--- config.mk ---
export PLATFORM = asap7
export DESIGN_NAME = wave_capture_param
export DESIGN_NICKNAME = d
export VERILOG_FILES = /design/src/rtl/wave_capture_param.sv
export SDC_FILE = /design/constraint.sdc
export NUM_CORES = 1
export LEC_CHECK = 0
export BUFFER_PORTS_ARGS = -buffer_cell BUFx2_ASAP7_75t_R
export CAP_MARGIN = 20
export CORE_MARGIN = 3
export CORE_UTILIZATION = 48
export CORNER = TC
export CTS_BUF_LIST = BUFx8_ASAP7_75t_R
export CTS_CLUSTER_SIZE = 25
export DETAILED_ROUTE_END_ITERATION = 12
export GPL_TIMING_DRIVEN = 0
export PLACE_DENSITY_LB_ADDON = 0.25
export SYNTH_ARGS = -nofsm -noshare
export SYNTH_HDL_FRONTEND = slang
export SYNTH_SLANG_ARGS = --single-unit
--- constraint.sdc ---
# times in ps, capacitances in fF
create_clock -name clk -period 330 [get_ports clk]
set_input_delay 66 -clock clk [delete_from_list [all_inputs] [get_ports clk]]
set_output_delay 66 -clock clk [all_outputs]
set_load 5 [all_outputs]
--- src/rtl/wave_capture_param.sv ---
// Triggered waveform capture into a double-buffered RAM: arms on a trigger condition, stores one
// decimated frame into the half the display is not reading, then waits for the display to swap.
module wave_capture_param #(
  parameter int unsigned SAMPLE_W   = 16,
  parameter int unsigned OUT_W      = 8,
  parameter int unsigned DEPTH_LOG2 = 8
) (
  input  logic                  clk,
  input  logic                  reset,
  input  logic                  new_sample_ready,
  input  logic [SAMPLE_W-1:0]   new_sample_in,
  input  logic [1:0]            trig_mode,
  input  logic [SAMPLE_W-1:0]   threshold,
  input  logic [3:0]            decim,
  input  logic                  wave_display_idle,
  output logic [DEPTH_LOG2:0]   write_address,
  output logic                  write_enable,
  output logic [OUT_W-1:0]      write_sample,
  output logic                  read_index,
  output logic                  armed,
  output logic                  frame_done
);

  localparam logic [1:0] StArmed  = 2'd0;
  localparam logic [1:0] StActive = 2'd1;
  localparam logic [1:0] StWait   = 2'd2;

  localparam logic [OUT_W-1:0] MsbMask = OUT_W'(1) << (OUT_W - 1);

  logic [1:0]            state_q, state_d;
  logic [DEPTH_LOG2-1:0] offset_q, offset_d;
  logic [3:0]            dec_cnt_q, dec_cnt_d;
  logic [3:0]            decim_q, decim_d;
  logic                  prev_valid_q, prev_valid_d;
  logic [SAMPLE_W-1:0]   prev_q, prev_d;
  logic                  read_index_q, read_index_d;
  logic                  we_q, we_d;
  logic [DEPTH_LOG2:0]   waddr_q, waddr_d;
  logic [OUT_W-1:0]      wsample_q, wsample_d;
  logic                  frame_done_q, frame_done_d;

  logic                  trig;
  logic                  do_store;
  logic [DEPTH_LOG2-1:0] store_off;
  logic [OUT_W-1:0]      store_val;

  assign store_val = new_sample_in[SAMPLE_W-1 -: OUT_W] ^ MsbMask;

  always_comb begin
    unique case (trig_mode)
      2'b00:   trig = prev_valid_q && prev_q[SAMPLE_W-1] && !new_sample_in[SAMPLE_W-1];
      2'b01:   trig = prev_valid_q && !prev_q[SAMPLE_W-1] && new_sample_in[SAMPLE_W-1];
      2'b10:   trig = prev_valid_q && ($signed(prev_q) < $signed(threshold)) &&
                      ($signed(new_sample_in) >= $signed(threshold));
      default: trig = 1'b1;
    endcase
  end

  always_comb begin
    state_d      = state_q;
    offset_d     = offset_q;
    dec_cnt_d    = dec_cnt_q;
    decim_d      = decim_q;
    prev_valid_d = prev_valid_q;
    prev_d       = prev_q;
    read_index_d = read_index_q;
    waddr_d      = waddr_q;
    wsample_d    = wsample_q;
    we_d         = 1'b0;
    frame_done_d = 1'b0;
    do_store     = 1'b0;
    store_off    = offset_q;

    if (new_sample_ready) begin
      prev_d       = new_sample_in;
      prev_valid_d = 1'b1;
    end

    unique case (state_q)
      StArmed: begin
        if (new_sample_ready && trig) begin
          do_store  = 1'b1;
          store_off = '0;
          offset_d  = DEPTH_LOG2'(1);
          dec_cnt_d = '0;
          decim_d   = decim;
          state_d   = StActive;
        end
      end
      StActive: begin
        if (new_sample_ready) begin
          if (dec_cnt_q == decim_q) begin
            do_store  = 1'b1;
            dec_cnt_d = '0;
            offset_d  = offset_q + DEPTH_LOG2'(1);
            if (offset_q == '1) begin
              frame_done_d = 1'b1;
              state_d      = StWait;
            end
          end else begin
            dec_cnt_d = dec_cnt_q + 4'd1;
          end
        end
      end
      StWait: begin
        if (wave_display_idle) begin
          read_index_d = ~read_index_q;
          state_d      = StArmed;
        end
      end
      default: state_d = StArmed;
    endcase

    if (do_store) begin
      we_d      = 1'b1;
      waddr_d   = {~read_index_q, store_off};
      wsample_d = store_val;
    end
  end

  always_ff @(posedge clk or negedge reset) begin
    if (!reset) begin
      state_q      <= StArmed;
      offset_q     <= '0;
      dec_cnt_q    <= '0;
      decim_q      <= '0;
      prev_valid_q <= 1'b0;
      prev_q       <= '0;
      read_index_q <= 1'b0;
      we_q         <= 1'b0;
      waddr_q      <= '0;
      wsample_q    <= '0;
      frame_done_q <= 1'b0;
    end else begin
      state_q      <= state_d;
      offset_q     <= offset_d;
      dec_cnt_q    <= dec_cnt_d;
      decim_q      <= decim_d;
      prev_valid_q <= prev_valid_d;
      prev_q       <= prev_d;
      read_index_q <= read_index_d;
      we_q         <= we_d;
      waddr_q      <= waddr_d;
      wsample_q    <= wsample_d;
      frame_done_q <= frame_done_d;
    end
  end

  assign write_address = waddr_q;
  assign write_enable  = we_q;
  assign write_sample  = wsample_q;
  assign read_index    = read_index_q;
  assign frame_done    = frame_done_q;
  assign armed         = (state_q == StArmed);

endmodule

* Word-level counts from Yosys, hierarchy flattened *
Cells that the tools add are included.

storage, ports and cells
  register bits = 55
  memories = 0
  memory bits (read-only) = 0
  bits in writable memories = 0
  output and inout bits = 21
  logic and storage cells = 71
  bits in latches = 0
  input port bits = 42

cells by class
  add/sub/neg operators = 2
  shift-type cells = 0
  div/mod/pow operators = 0
  muxes and demuxes = 26
  multipliers = 0
  reductions and logical operators = 17
  order comparisons = 2
  bitwise logic cells = 2
  equal/unequal tests = 11

operators by type and width
  operator                                              count
  two-way mux 8 bit                                     5
  greater-or-equal comparator 16 bit                    1
  less-than comparator 16 bit                           1
  case mux 8 bit (2 select lines)                       1
  two-way mux 4 bit                                     3
  two-way mux 2 bit                                     5
  adder 8 x 1 -> 8 bit (second input constant)          1
  equality test 8 bit (second input constant)           1
  two-way mux 1 bit                                     8
  inequality test 2 bit (second input constant)         4
  case mux 4 bit (2 select lines)                       1
  logical AND 1 bit                                     7
  case mux 2 bit (3 select lines)                       1
  AND reduction 5 bit                                   1
  adder 4 x 1 -> 4 bit (second input constant)          1
  equality test 2 x 1 -> 1 bit (second input constant)  2
  equality test 2 bit (second input constant)           2
  equality test 4 bit                                   1
  logical NOT 2 bit                                     2
  AND reduction 2 bit                                   2
  AND reduction 4 bit                                   1
  case mux 1 bit (3 select lines)                       1
  AND reduction 3 bit                                   1
  logical NOT 1 bit                                     2
  other kinds (4)                                       5

* Logic depth before layout (Yosys ltp) *
Gate-level depths: netlist of the first run.

  depth in word-level cells = 8
  depth in mapped cells = 12
  gate-level depth less buffers = 9

* Worst setup path before layout of the first run *
OpenSTA, ideal clock, no wires.

  path kind = register -> register
  start = reg prev_q[13]
  end = reg offset_q[3]
  setup time = 20.5 ps
  data required time = 309.5 ps
  stages on the path, launching flop included = 11
  setup slack = -36.0 ps
  arrival = 345.5 ps
  period minus slack after synthesis = 366.0 ps
  path buffers = 2
  path through = DFFASRHQNx1 > XNOR2x2 > OR4x1 > AO21x1 > OA211x2 > NOR2x1 > OR2x2 > BUFx6f > OA21x2 > BUFx12f > AO221x2

on the way
  longest elaborated chain between the ends = 7

RTL lines
  what                                      RTL line  text
  start: declaration                        35        logic [SAMPLE_W-1:0] prev_q, prev_d;
  start signal: assignment                  140       prev_q <= prev_d;
  less-than comparator 16 bit               53        2'b10: trig = prev_valid_q && ($signed(prev_q) < $signed(threshold)) &&
  logical AND 1 bit (2 in a row)            53
  case mux 1 bit (3 select lines)           50        unique case (trig_mode)
  logical AND 1 bit                         81        if (new_sample_ready && trig) begin
  inequality test 2 x 1 -> 1 bit (no line)  -
  AND reduction 4 bit (no line)             -
  end signal: assignment                    136       offset_q <= offset_d;
  end: declaration                          31        logic [DEPTH_LOG2-1:0] offset_q, offset_d;

No other way between the ends.
A chain may end at the register's enable or synchronous reset.

* Worst setup path in the final report of the first run *
  start = reg prev_q[1]
  end = reg offset_q[2]

The elaborated chain is that of the path after synthesis.

==> qor.yml, run 1 <==
clock_path_buffers: 2
vias: 3802
power_mw: 0.9052
netlist_area_um2: 51.06
avgSynthCellArea_um2: 0.1410
grt.overflow.total: 0
fin_crit_sh_pct: 108.0
boundaryPins: 63
drt-wirelength-per-cell_um: 1.995
critPathCaptureType: "register"
syn_inst: 362
power_density_nw_per_um2: 14390
root_buffer: "BUFx8"
routabilityCongestion: 0.5392
synth_flop_cell: "DFFASRHQNx1"
crit_path_top_delay_cell: "DFFASRHQNx1"
slew-limit-headroom_pct: 17.83
first_pass_iters: 4
hold_class: "in2reg"
fin_crit_ps: 356.3
rsz0062_at_grt: "yes"
synth_sequential_area_ratio_pct: 40.83
cts_tree: "done"
cts_hold_buf: 0
drv_slew: 0
arrival_ps: 390
cts_made_buffers: 5
port_buffers: 60
worst_pin_slew_ps: 262.9
crit_family: "compound AO/OA/AOI/OAI gates"
fillers: 586
cap_violations: 0
core_um2: 102.5
grt_pass1_wl_um: 1741
skew_ps: 3.986
crit_type: "reg2reg"
outcome: "finished, violations left"
drt-initial-drc-count: 92
multiInputGateArea_um2: 26.30
finalSetupViolCount: 29
rows: 37
wirelength_um: 1149
ir_drop_uv: 5719
fp.dieW_um: 16.31
n_antenna_cell: 0
crit_fanout: 4
grt_start_max_net_pins: 56
fin_ws_ps: -26.31
final_nets: 544
cp_num_buf_inv: 1
crit_path_cell_trace: "AO222x2, OA211x2, OA211x2, OA211x2, NOR2x2, OR2x6, OA21x2, BUFx6f, OA31x2"
clk_pin_slew_worst_paths_ps: 19
antenna_left: 0
drive_gt1_share_pct: 39.84
violations: "setup timing"
cp.required_ps: 364
worstSetupStartpointType: "register"
clkLatencyLatePin_ps: 51
grt_usage_pct: 5.075
hold_viol_final: 0
max_stage_delay_ps: 69
dp_hpwl_um: 884.1
yosysWarnings: 1
die_h_um: 16.31
drc_errors: 0
ys_ff_latch: 55
max_freq_mhz: 2807
ys_types: 42
die_area_um2: 266.1
p_leak_nw: 43.17
async_reset_ff_share_pct: 100.0
cpMostUsedCell: "OA211x2"
seqCellArea_um2: 20.85
vias_per_cell: 6.601
pre_cts_slack_ps: -66.47
initial_core_util_pct: 49.82
grt_pass1_vias: 3557
synthToLayoutAreaGrowth_pct: 23.24
cts_sinks: 55
cts-htree-levels: 2
[cell usage after synthesis, types with 3 or more instances]
cell,number,area [um^2]
OA211x2,25,2.916
OAI21x1,9,1.050
AO21x1,34,2.974
INVx1,58,2.537
OA21x2,7,0.7144
AO21x2,8,0.8165
XOR2x2,5,0.8019
OA31x2,6,1.312
AO221x1,4,0.5832
AND2x2,15,1.312
NOR2x1,20,1.750
BUFx2,8,0.5832
AND4x1,5,0.5103
XNOR2x1,3,0.5249
BUFx6f,3,0.4374
OR2x2,8,0.6998
AND3x1,12,1.050
OA22x2,4,0.5832
OR3x1,12,1.050
AO22x1,4,0.5249
NAND2x1,16,1.400
OR4x1,6,0.6124
XNOR2x2,11,1.764
DFFASRHQNx1,55,20.85
MAJx2,3,0.3937
[cells in the final DEF (no fill, tap or decap), types with 3 or more instances in the layout]
master       count
AND3x1          12
AO22x1           4
OA31x2           6
DFFASRHQNx1     55
BUFx8            5
AND4x1           5
OR2x2            7
OA211x2         25
NOR2x1          19
OA22x2           4
BUFx6f           3
AO21x2           8
NAND2x1         14
BUFx3           20
MAJx2            3
OA21x2           7
INVx1           58
AO21x1          34
OR4x1            6
XNOR2x1          3
BUFx2           67
TIEHIx1         55
OR3x1           12
XNOR2x2         11
AO221x1          4
AND2x2          15
XOR2x2           5
OAI21x1          9
[sequential cells by signal, summed over array words and instances, names as in the netlist]
name,count
state_q,2
write_sample,8
write_enable,1
frame_done,1
write_address,9
offset_q,8
dec_cnt_q,4
prev_q,16
decim_q,4
prev_valid_q,1
read_index,1
[worst paths after layout]
check                                  startpoint         endpoint  slack [ps]  cells past startpoint
worst max-delay path                    prev_q[1]      offset_q[2]         -26                      9
worst min register to register       prev_valid_q     prev_valid_q          59                      1
max in group asynchronous                   reset  write_sample[4]         211                      1
min in group asynchronous                   reset        prev_q[1]          60                      1
worst max register to register          prev_q[1]      offset_q[2]         -26                      9
worst min-delay path            new_sample_in[15]  write_sample[7]          35                      2
[where the power goes]
group	switching [mW]	internal (mW)
Sequential	0.0485	0.260
Clock	0.0653	0.0548
Combinational	0.237	0.239
[final cells by class]
cell class,instances,share of cell area (%)
plain buffers,11,1.784
clock buffers,5,1.390
repair buffers,81,10.06
well taps,74,3.429
flip-flops and latches,55,33.13
tie cells,55,3.823
inverters,59,4.333
multi-input cells,234,41.80
clock inverters,2,0.2549
[kinds of logic after synthesis]
family                     synth area share (%)
AOI/OAI and AO/OA                         26.61
and+or+nand+nor                           17.56
buffers and inverters                     8.081
DFF                                       40.83
xor gates and xnor gates                  6.054
adders and majority gates                0.7710
other                                   0.08567
[metrics by stage]
| step | util (%) | instance area (um^2) | TNS, ps | hold slack, ps | cells |
|---|---|---|---|---|---|
| floorplan | - | 53.44 | -570.9 | 44.84 | 416 |
| global placement | 58.51 | 59.97 | -1551 | 58.94 | 550 |
| detailed placement | 58.51 | 59.97 | -1590 | 59.54 | 550 |
| CTS | 61.19 | 62.72 | -570.7 | 31.90 | 573 |
| global route | 61.39 | 62.93 | -812.3 | 32.70 | 576 |
| finish | 61.39 | 62.93 | -606.9 | 34.67 | 576 |
[repair_timing]
action | CTS | global route
setup endpoints to repair | 30 | 33
endpoints found under the hold margin | 0 | 0
setup buffers | 15 | 4
gates resized for setup | 7 | 0
gates cloned | 2 | 0
pin swaps | 18 | 8
[per-layer routing]
layer | up-vias | GRT usage [%] | wire, um
M1 | 1464 | - | -
M2 | 2113 | 9.741 | 392
M3 | 184 | 10.25 | 554
M4 | 41 | 2.795 | 139
M5 | 0 | 1.987 | 64
M6 | 0 | 0 | 0
M7 | - | 0 | 0
[worst reg2reg max path, stage by stage, from the launching register on]
cell	delay (ps)
DFFASRHQNx1	69
AO222x2	46
OA211x2	36
OA211x2	32
OA211x2	38
NOR2x2	16
OR2x6	23
OA21x2	27
BUFx6f	26
OA31x2	28
No activity file was read; power rests on OpenSTA's default activity.
==> run 2, diff against run 1 <==
- ABC_AREA: default -> 1
==> run 2 against run 1 <==
Net effect:
- the flow now finishes without violations
- sequential cell count stayed put
- via count is 1.9% higher
- largest cell class unchanged
- clock skew is 0.70 ps higher
- design area is 9.3% higher
- fmax is 11% higher
==> qor.yml, run 2 <==
wirelength_um: 1119  # -2.6%
detailed_place.area_um2: 66.72  # +11%
netlist.area_leader.share_pct: 36.17  # -4.7 points
boundaryPins: 63  # unchanged
seqCellArea_um2: 20.85  # unchanged
cts_tree: "done"
placed_cells_incl_taps: 633  # +15%
crit_path_top_delay_cell: "DFFASRHQNx1"
critPathCaptureType: "register"
top_layer: "M5"
hold_viol_final: 0  # unchanged
synth_top_area_cell: "DFFASRHQNx1"
p_leak_nw: 47.90  # +11%
grt_start_max_net_pins: 56  # unchanged
skew_ps: 4.686  # +0.7000 ps
first_pass_iters: 3  # -1
netlist_area_um2: 57.65  # +13%
arrival_ps: 353  # -37 ps
grt_pass1_vias: 3815  # +7.3%
drt-wirelength-per-cell_um: 1.724  # -14%
synth_most_common_cell: "INVx1"
rows: 39  # +5.4%
power_density_nw_per_um2: 11480  # -20%
drt-initial-drc-count: 28  # -70%
routabilityCongestion: 0.5322  # -1.3%
timing.rr.start: "prev_q[3]"
ys_ff_latch: 55  # unchanged
crit_fanout: 9  # +5
fin_crit_sh_pct: 97.05  # -11 points
final_cell_mix: "72 x INVx1, 65 x BUFx2, 58 x NAND2x1"
whs_ps: 34.50  # -0.1683 ps
cp.required_ps: 363  # about the same
core_um2: 114.9  # +12%
hold_class: "in2reg"
largest_reg_flops: 16  # unchanged
cp_num_buf_inv: 1  # unchanged
multiInputGateArea_um2: 32.18  # +22%
clkLatencyLatePin_ps: 51  # about the same
yosys-top-cells-area: "DFFASRHQNx1 36%, NAND2x1 8.8%, NOR2x1 8.5%"
cts_hold_buf: 0  # unchanged
dp_hpwl_um: 906.2  # +2.5%
final_common_cell: "INVx1"
min_from: "decim[1]"
slew-limit-headroom_pct: 20.07  # +2.2 points
final_area_um2: 68.76  # +9.3%
final_nets: 612  # +13%
critPathLaunch: "prev_q[3]"
cts_sinks: 55  # unchanged
max_freq_mhz: 3122  # +11%
drc_errors: 0  # unchanged
fp.dieW_um: 16.96  # +4.0%
crit_path_cell_trace: "XOR2x2, NAND2x1, OAI21x1, NAND2x1, AOI21x1, OAI21x1, AOI21x1, NOR3x2, INVx2, AND2x2"
synth_sequential_area_ratio_pct: 36.17  # -4.7 points
initial_core_util_pct: 50.19  # +0.38 points
ys_top_cells_by_count: "73 x INVx1, 58 x NAND2x1, 56 x NOR2x1"
outcome: "finished, final reports clean"
worstSetupStartpointType: "register"
clk_pin_slew_worst_paths_ps: 22  # +2 ps
wl_m3_um: 518  # -6.5%
finalSetupViolCount: 0  # -100%
grt.overflow.total: 0  # unchanged
max_stage_delay_ps: 78  # +9 ps
m4WireLength_um: 111  # -20%
vias_per_cell: 5.968  # -9.6%
grt_pass1_wl_um: 1821  # +4.6%
power_mw: 0.7893  # -13%
rsz0062_at_grt: "yes"
root_buffer: "BUFx8"
synthToLayoutAreaGrowth_pct: 19.27
cts-htree-levels: 2  # unchanged
worst_pin_slew_ps: 255.8  # -7.172 ps
n_antenna_cell: 0  # unchanged
regMostFlops: "prev_q"
ir_drop_uv: 4499  # -21%
ys_types: 33  # -21%
die_area_um2: 287.6  # +8.1%
fin_crit_ps: 320.3  # -36.04 ps
crit_type: "reg2reg"
fillers: 651  # +11%
avgSynthCellArea_um2: 0.1307  # -7.3%
async_reset_ff_share_pct: 100.0  # unchanged
port_buffers: 60  # unchanged
yosysWarnings: 1  # unchanged
drive_gt1_share_pct: 30.65  # -9.2 points
grt_usage_pct: 4.828  # -0.25 points
clock_path_buffers: 2  # unchanged
antenna_left: 0  # unchanged
vias: 3873  # +1.9%
cts_made_buffers: 5  # unchanged
drv_slew: 0  # unchanged
synth_flop_cell: "DFFASRHQNx1"
routedLengthm2_um: 424  # +8.2%
syn_inst: 441  # +22%
cap_violations: 0  # unchanged
die_h_um: 16.96  # +4.0%
finalNonFillerCells: 649  # +13%
crit_family: "simple AND/OR/NAND/NOR gates"
==> run 2: worst min-delay path, stage by stage <==
cell and delay, ps:
BUFx2 15, NAND2x1 11, OAI21x1 8
==> run 2: per-layer routing <==
layer / vias to the layer above / global-route usage [%]
M1: 1556 / -
M2: 2119 / 10.72
M3: 155 / 9.220
M4: 43 / 1.978
M5: 0 / 1.648
M6: 0 / 0
M7: - / 0
==> run 2: layout make-up <==
cell class              instances  area share [%]
multi-input cells             297           46.80
flip-flops and latches         55           30.32
repair buffers                 68           7.464
inverters                      74           4.750
tie cells                      55           3.499
well taps                      78           3.308
plain buffers                  14           2.248
clock buffers                   5           1.272
clock inverters                 3          0.3393
==> run 2: what timing repair did <==
action / CTS / global route
pin swaps: 3 / 5
setup endpoints to repair: 35 / 13
resized for setup: 3 / 2
setup buffers: 8 / 0
==> run 2: final timing paths <==
kind	cells after the start	slack, ps	end
max	10	10	write_address[5]
min	3	35	decim_q[1]
max reg2reg	10	10	write_address[5]
min reg2reg	1	58	decim_q[3]
max in group asynchronous	1	219	state_q[1]
min in group asynchronous	1	56	write_sample[1]
==> run 2: power breakdown <==
group / internal, mW / switching (mW)
clock: 0.0560 / 0.0662
combinational: 0.171 / 0.248
sequential: 0.219 / 0.0295
total: 0.446 / 0.343
==> run 2: logic make-up after synthesis <==
logic type / count (synthesis) / share of synthesized area, %
XOR/XNOR: 32 / 8.953
AO/OA/AOI/OAI: 88 / 16.59
flip-flops: 55 / 36.17
other: 1 / 0.07587
adder cells (fa/ha/maj): 7 / 1.593
buffers and inverters: 88 / 8.169
AND/OR/NAND/NOR: 170 / 28.45
==> run 2: stage by stage <==
step	util (%)	setup TNS, ps	setup slack, ps
3_5_place_dp	58.09	-1407	-54.47
2_1_floorplan	-	-138.6	-11.49
6_report	59.86	0	9.730
5_1_grt	59.86	-2.613	-0.9179
4_1_cts	59.86	0	9.348
3_3_place_gp	58.09	-1386	-54.14
==> run 3, diff against run 2 <==
- ABC_AREA: 1 -> 0
- BUFFER_PORTS_ARGS: -buffer_cell BUFx2_ASAP7_75t_R -> -buffer_cell BUFx3_ASAP7_75t_R
==> run 3 against run 2 <==
Net effect:
- clock-buffer cell count rose by 1
- die area fell by 7.5%
- worst setup slack got worse by 39 ps
- design area fell by 6.7%
- clock power rose by 9.8%
- fmax fell by 11%
- sequential share of layout area rose by 2.2 points
- critical path depth fell by 1
- the flow now finishes with violations (setup timing)
- sequential power rose by 24%
- non-clock buffer count rose by 10
==> qor.yml, run 3 (same netlist as run 1, synthesis figures left out) <==
max_stage_delay_ps: 68  # -9 ps
cp.required_ps: 364  # +2 ps
crit_fanout: 4  # -5
crit_type: "reg2reg"
worst_pin_slew_ps: 190.6  # -65.16 ps
cpMostUsedCell: "OA211x2"
hold_viol_final: 0  # unchanged
grt_start_max_net_pins: 56  # unchanged
finalSetupViolCount: 30  # +30
final_nets: 544  # -11%
final_area_um2: 64.12  # -6.7%
worstSetupStartpointType: "register"
hold_class: "in2reg"
core_um2: 102.5  # -11%
largest_reg_flops: 16  # unchanged
grt.overflow.total: 0  # unchanged
n_antenna_cell: 0  # unchanged
rsz0062_at_grt: "yes"
cap_violations: 0  # unchanged
root_buffer: "BUFx8"
power_density_nw_per_um2: 14630  # +27%
ir_drop_uv: 5541  # +23%
cp_num_buf_inv: 1  # unchanged
drv_slew: 0  # unchanged
cts_made_buffers: 5  # unchanged
power_mw: 0.9378  # +19%
boundaryPins: 63  # unchanged
regMostFlops: "prev_q"
detailed_place.area_um2: 60.84  # -8.8%
final_cell_mix: "78 x BUFx3, 58 x INVx1, 55 x DFFASRHQNx1, 55 x TIEHIx1, 34 x AO21x1"
grt_usage_pct: 5.084  # +0.26 points
fin_crit_sh_pct: 109.0  # +12 points
fillers: 565  # -13%
vias: 3760  # -2.9%
outcome: "finished, violations left"
cts_sinks: 55  # unchanged
fin_util_pct: 62.56  # +2.7 points
grt_pass1_wl_um: 1740  # -4.4%
critPathCaptureType: "register"
crit_path_top_delay_cell: "DFFASRHQNx1"
initial_core_util_pct: 49.82  # -0.38 points
violations: "setup timing"
reg2regPathDepth: 9  # -1
cp_num_cells: 9  # -1
fin_crit_ps: 359.7  # +39.44 ps
die_area_um2: 266.1  # -7.5%
clock_path_buffers: 2  # unchanged
skew_ps: 3.172  # -1.514 ps
crit_path_cell_trace: "AO222x2, OA211x2, OA211x2, OA211x2, NOR2x2, OR2x6, OA21x2, BUFx6f, OA31x2"
first_pass_iters: 4  # +1
die_h_um: 16.31  # -3.8%
final_common_cell: "BUFx3"
drive_gt1_share_pct: 39.76  # +9.1 points
crit_family: "compound AO/OA/AOI/OAI gates"
antenna_left: 0  # unchanged
p_leak_nw: 46.02  # -3.9%
drt-initial-drc-count: 60  # +110%
min_path_cells: 2  # -1
rows: 37  # -5.1%
wirelength_um: 1136  # +1.5%
fp.dieW_um: 16.31  # -3.8%
cts-htree-levels: 2  # unchanged
synthToLayoutAreaGrowth_pct: 25.59
drc_errors: 0  # unchanged
clk_pin_slew_worst_paths_ps: 20  # about the same
routabilityCongestion: 0.5396  # +1.4%
clkLatencyLatePin_ps: 51  # about the same
drt-wirelength-per-cell_um: 1.969  # +14%
fin_ws_ps: -29.71  # -39.44 ps
cts_tree: "done"
port_buffers: 60  # unchanged
grt_pass1_vias: 3590  # -5.9%
vias_per_cell: 6.516  # +9.2%
slew-limit-headroom_pct: 40.43  # +20 points
dp_hpwl_um: 880.6  # -2.8%
arrival_ps: 394  # +41 ps
max_freq_mhz: 2780  # -11%
whs_ps: 27.66  # -6.839 ps
## run 3: report_power, final
part,internal (mW),switching [mW]
registers,0.260,0.0478
clock network,0.0656,0.0686
logic,0.257,0.239
total,0.582,0.355
## run 3: layout make-up
type                            instances  area [um^2]  area share [%]
Timing Repair Buffer                   80        7.173           11.19
Inverter                               59        2.726           4.252
Tie cell                               55        2.406           3.752
Clock buffer                            6        1.050           1.637
Clock inverter                          2       0.1895          0.2956
Tap cell                               74        2.158           3.365
Multi-Input combinational cell        234        26.30           41.02
Sequential cell                        55        20.85           32.51
Buffer                                 12        1.268           1.978
## run 3: stage by stage
| step | setup TNS, ps | cells | setup WS, ps |
|---|---|---|---|
| 6_report | -718.2 | 577 | -29.71 |
| 5_1_grt | -915.5 | 577 | -35.35 |
| 4_1_cts | -694.0 | 571 | -30.28 |
| 3_5_place_dp | -1457 | 550 | -63.45 |
| 2_1_floorplan | -570.9 | 416 | -35.89 |
| 3_3_place_gp | -1453 | 550 | -64.33 |
## run 3: timing repair
action | CTS | global route
resized for setup | 6 | 2
pin swaps | 12 | 5
gates cloned | 2 | 0
hold endpoints to repair | 0 | 0
endpoints found under the setup margin | 30 | 34
hold buffers | 0 | 0
setup buffers | 12 | 7
## run 3: layer usage
| metal | vias to the layer above | track usage [%] | wire length [um] |
|---|---|---|---|
| M4 | 47 | 3.015 | 134 |
| M6 | 0 | 0 | 0 |
| M1 | 1468 | - | - |
| M5 | 0 | 2.017 | 64 |
| M2 | 2090 | 9.505 | 397 |
| M7 | - | 0 | 0 |
| M3 | 155 | 10.31 | 539 |
## run 3: final timing paths
check | start | slack [ps] | to
setup / recovery | prev_q[0] | -30 | offset_q[4]
hold / removal | new_sample_in[15] | 28 | write_sample[7]
setup reg to reg | prev_q[0] | -30 | offset_q[4]
hold reg to reg | prev_valid_q | 59 | prev_valid_q
max in group asynchronous | reset | 243 | read_index
min in group asynchronous | reset | 32 | decim_q[1]
## run 3: worst register-to-register path: cells and delay by family (launching register included)
family | cells | stage delay, ps
AO/OA/AOI/OAI | 6 | 208
flip-flops | 1 | 68
AND/OR/NAND/NOR | 2 | 40
buffers and inverters | 1 | 26
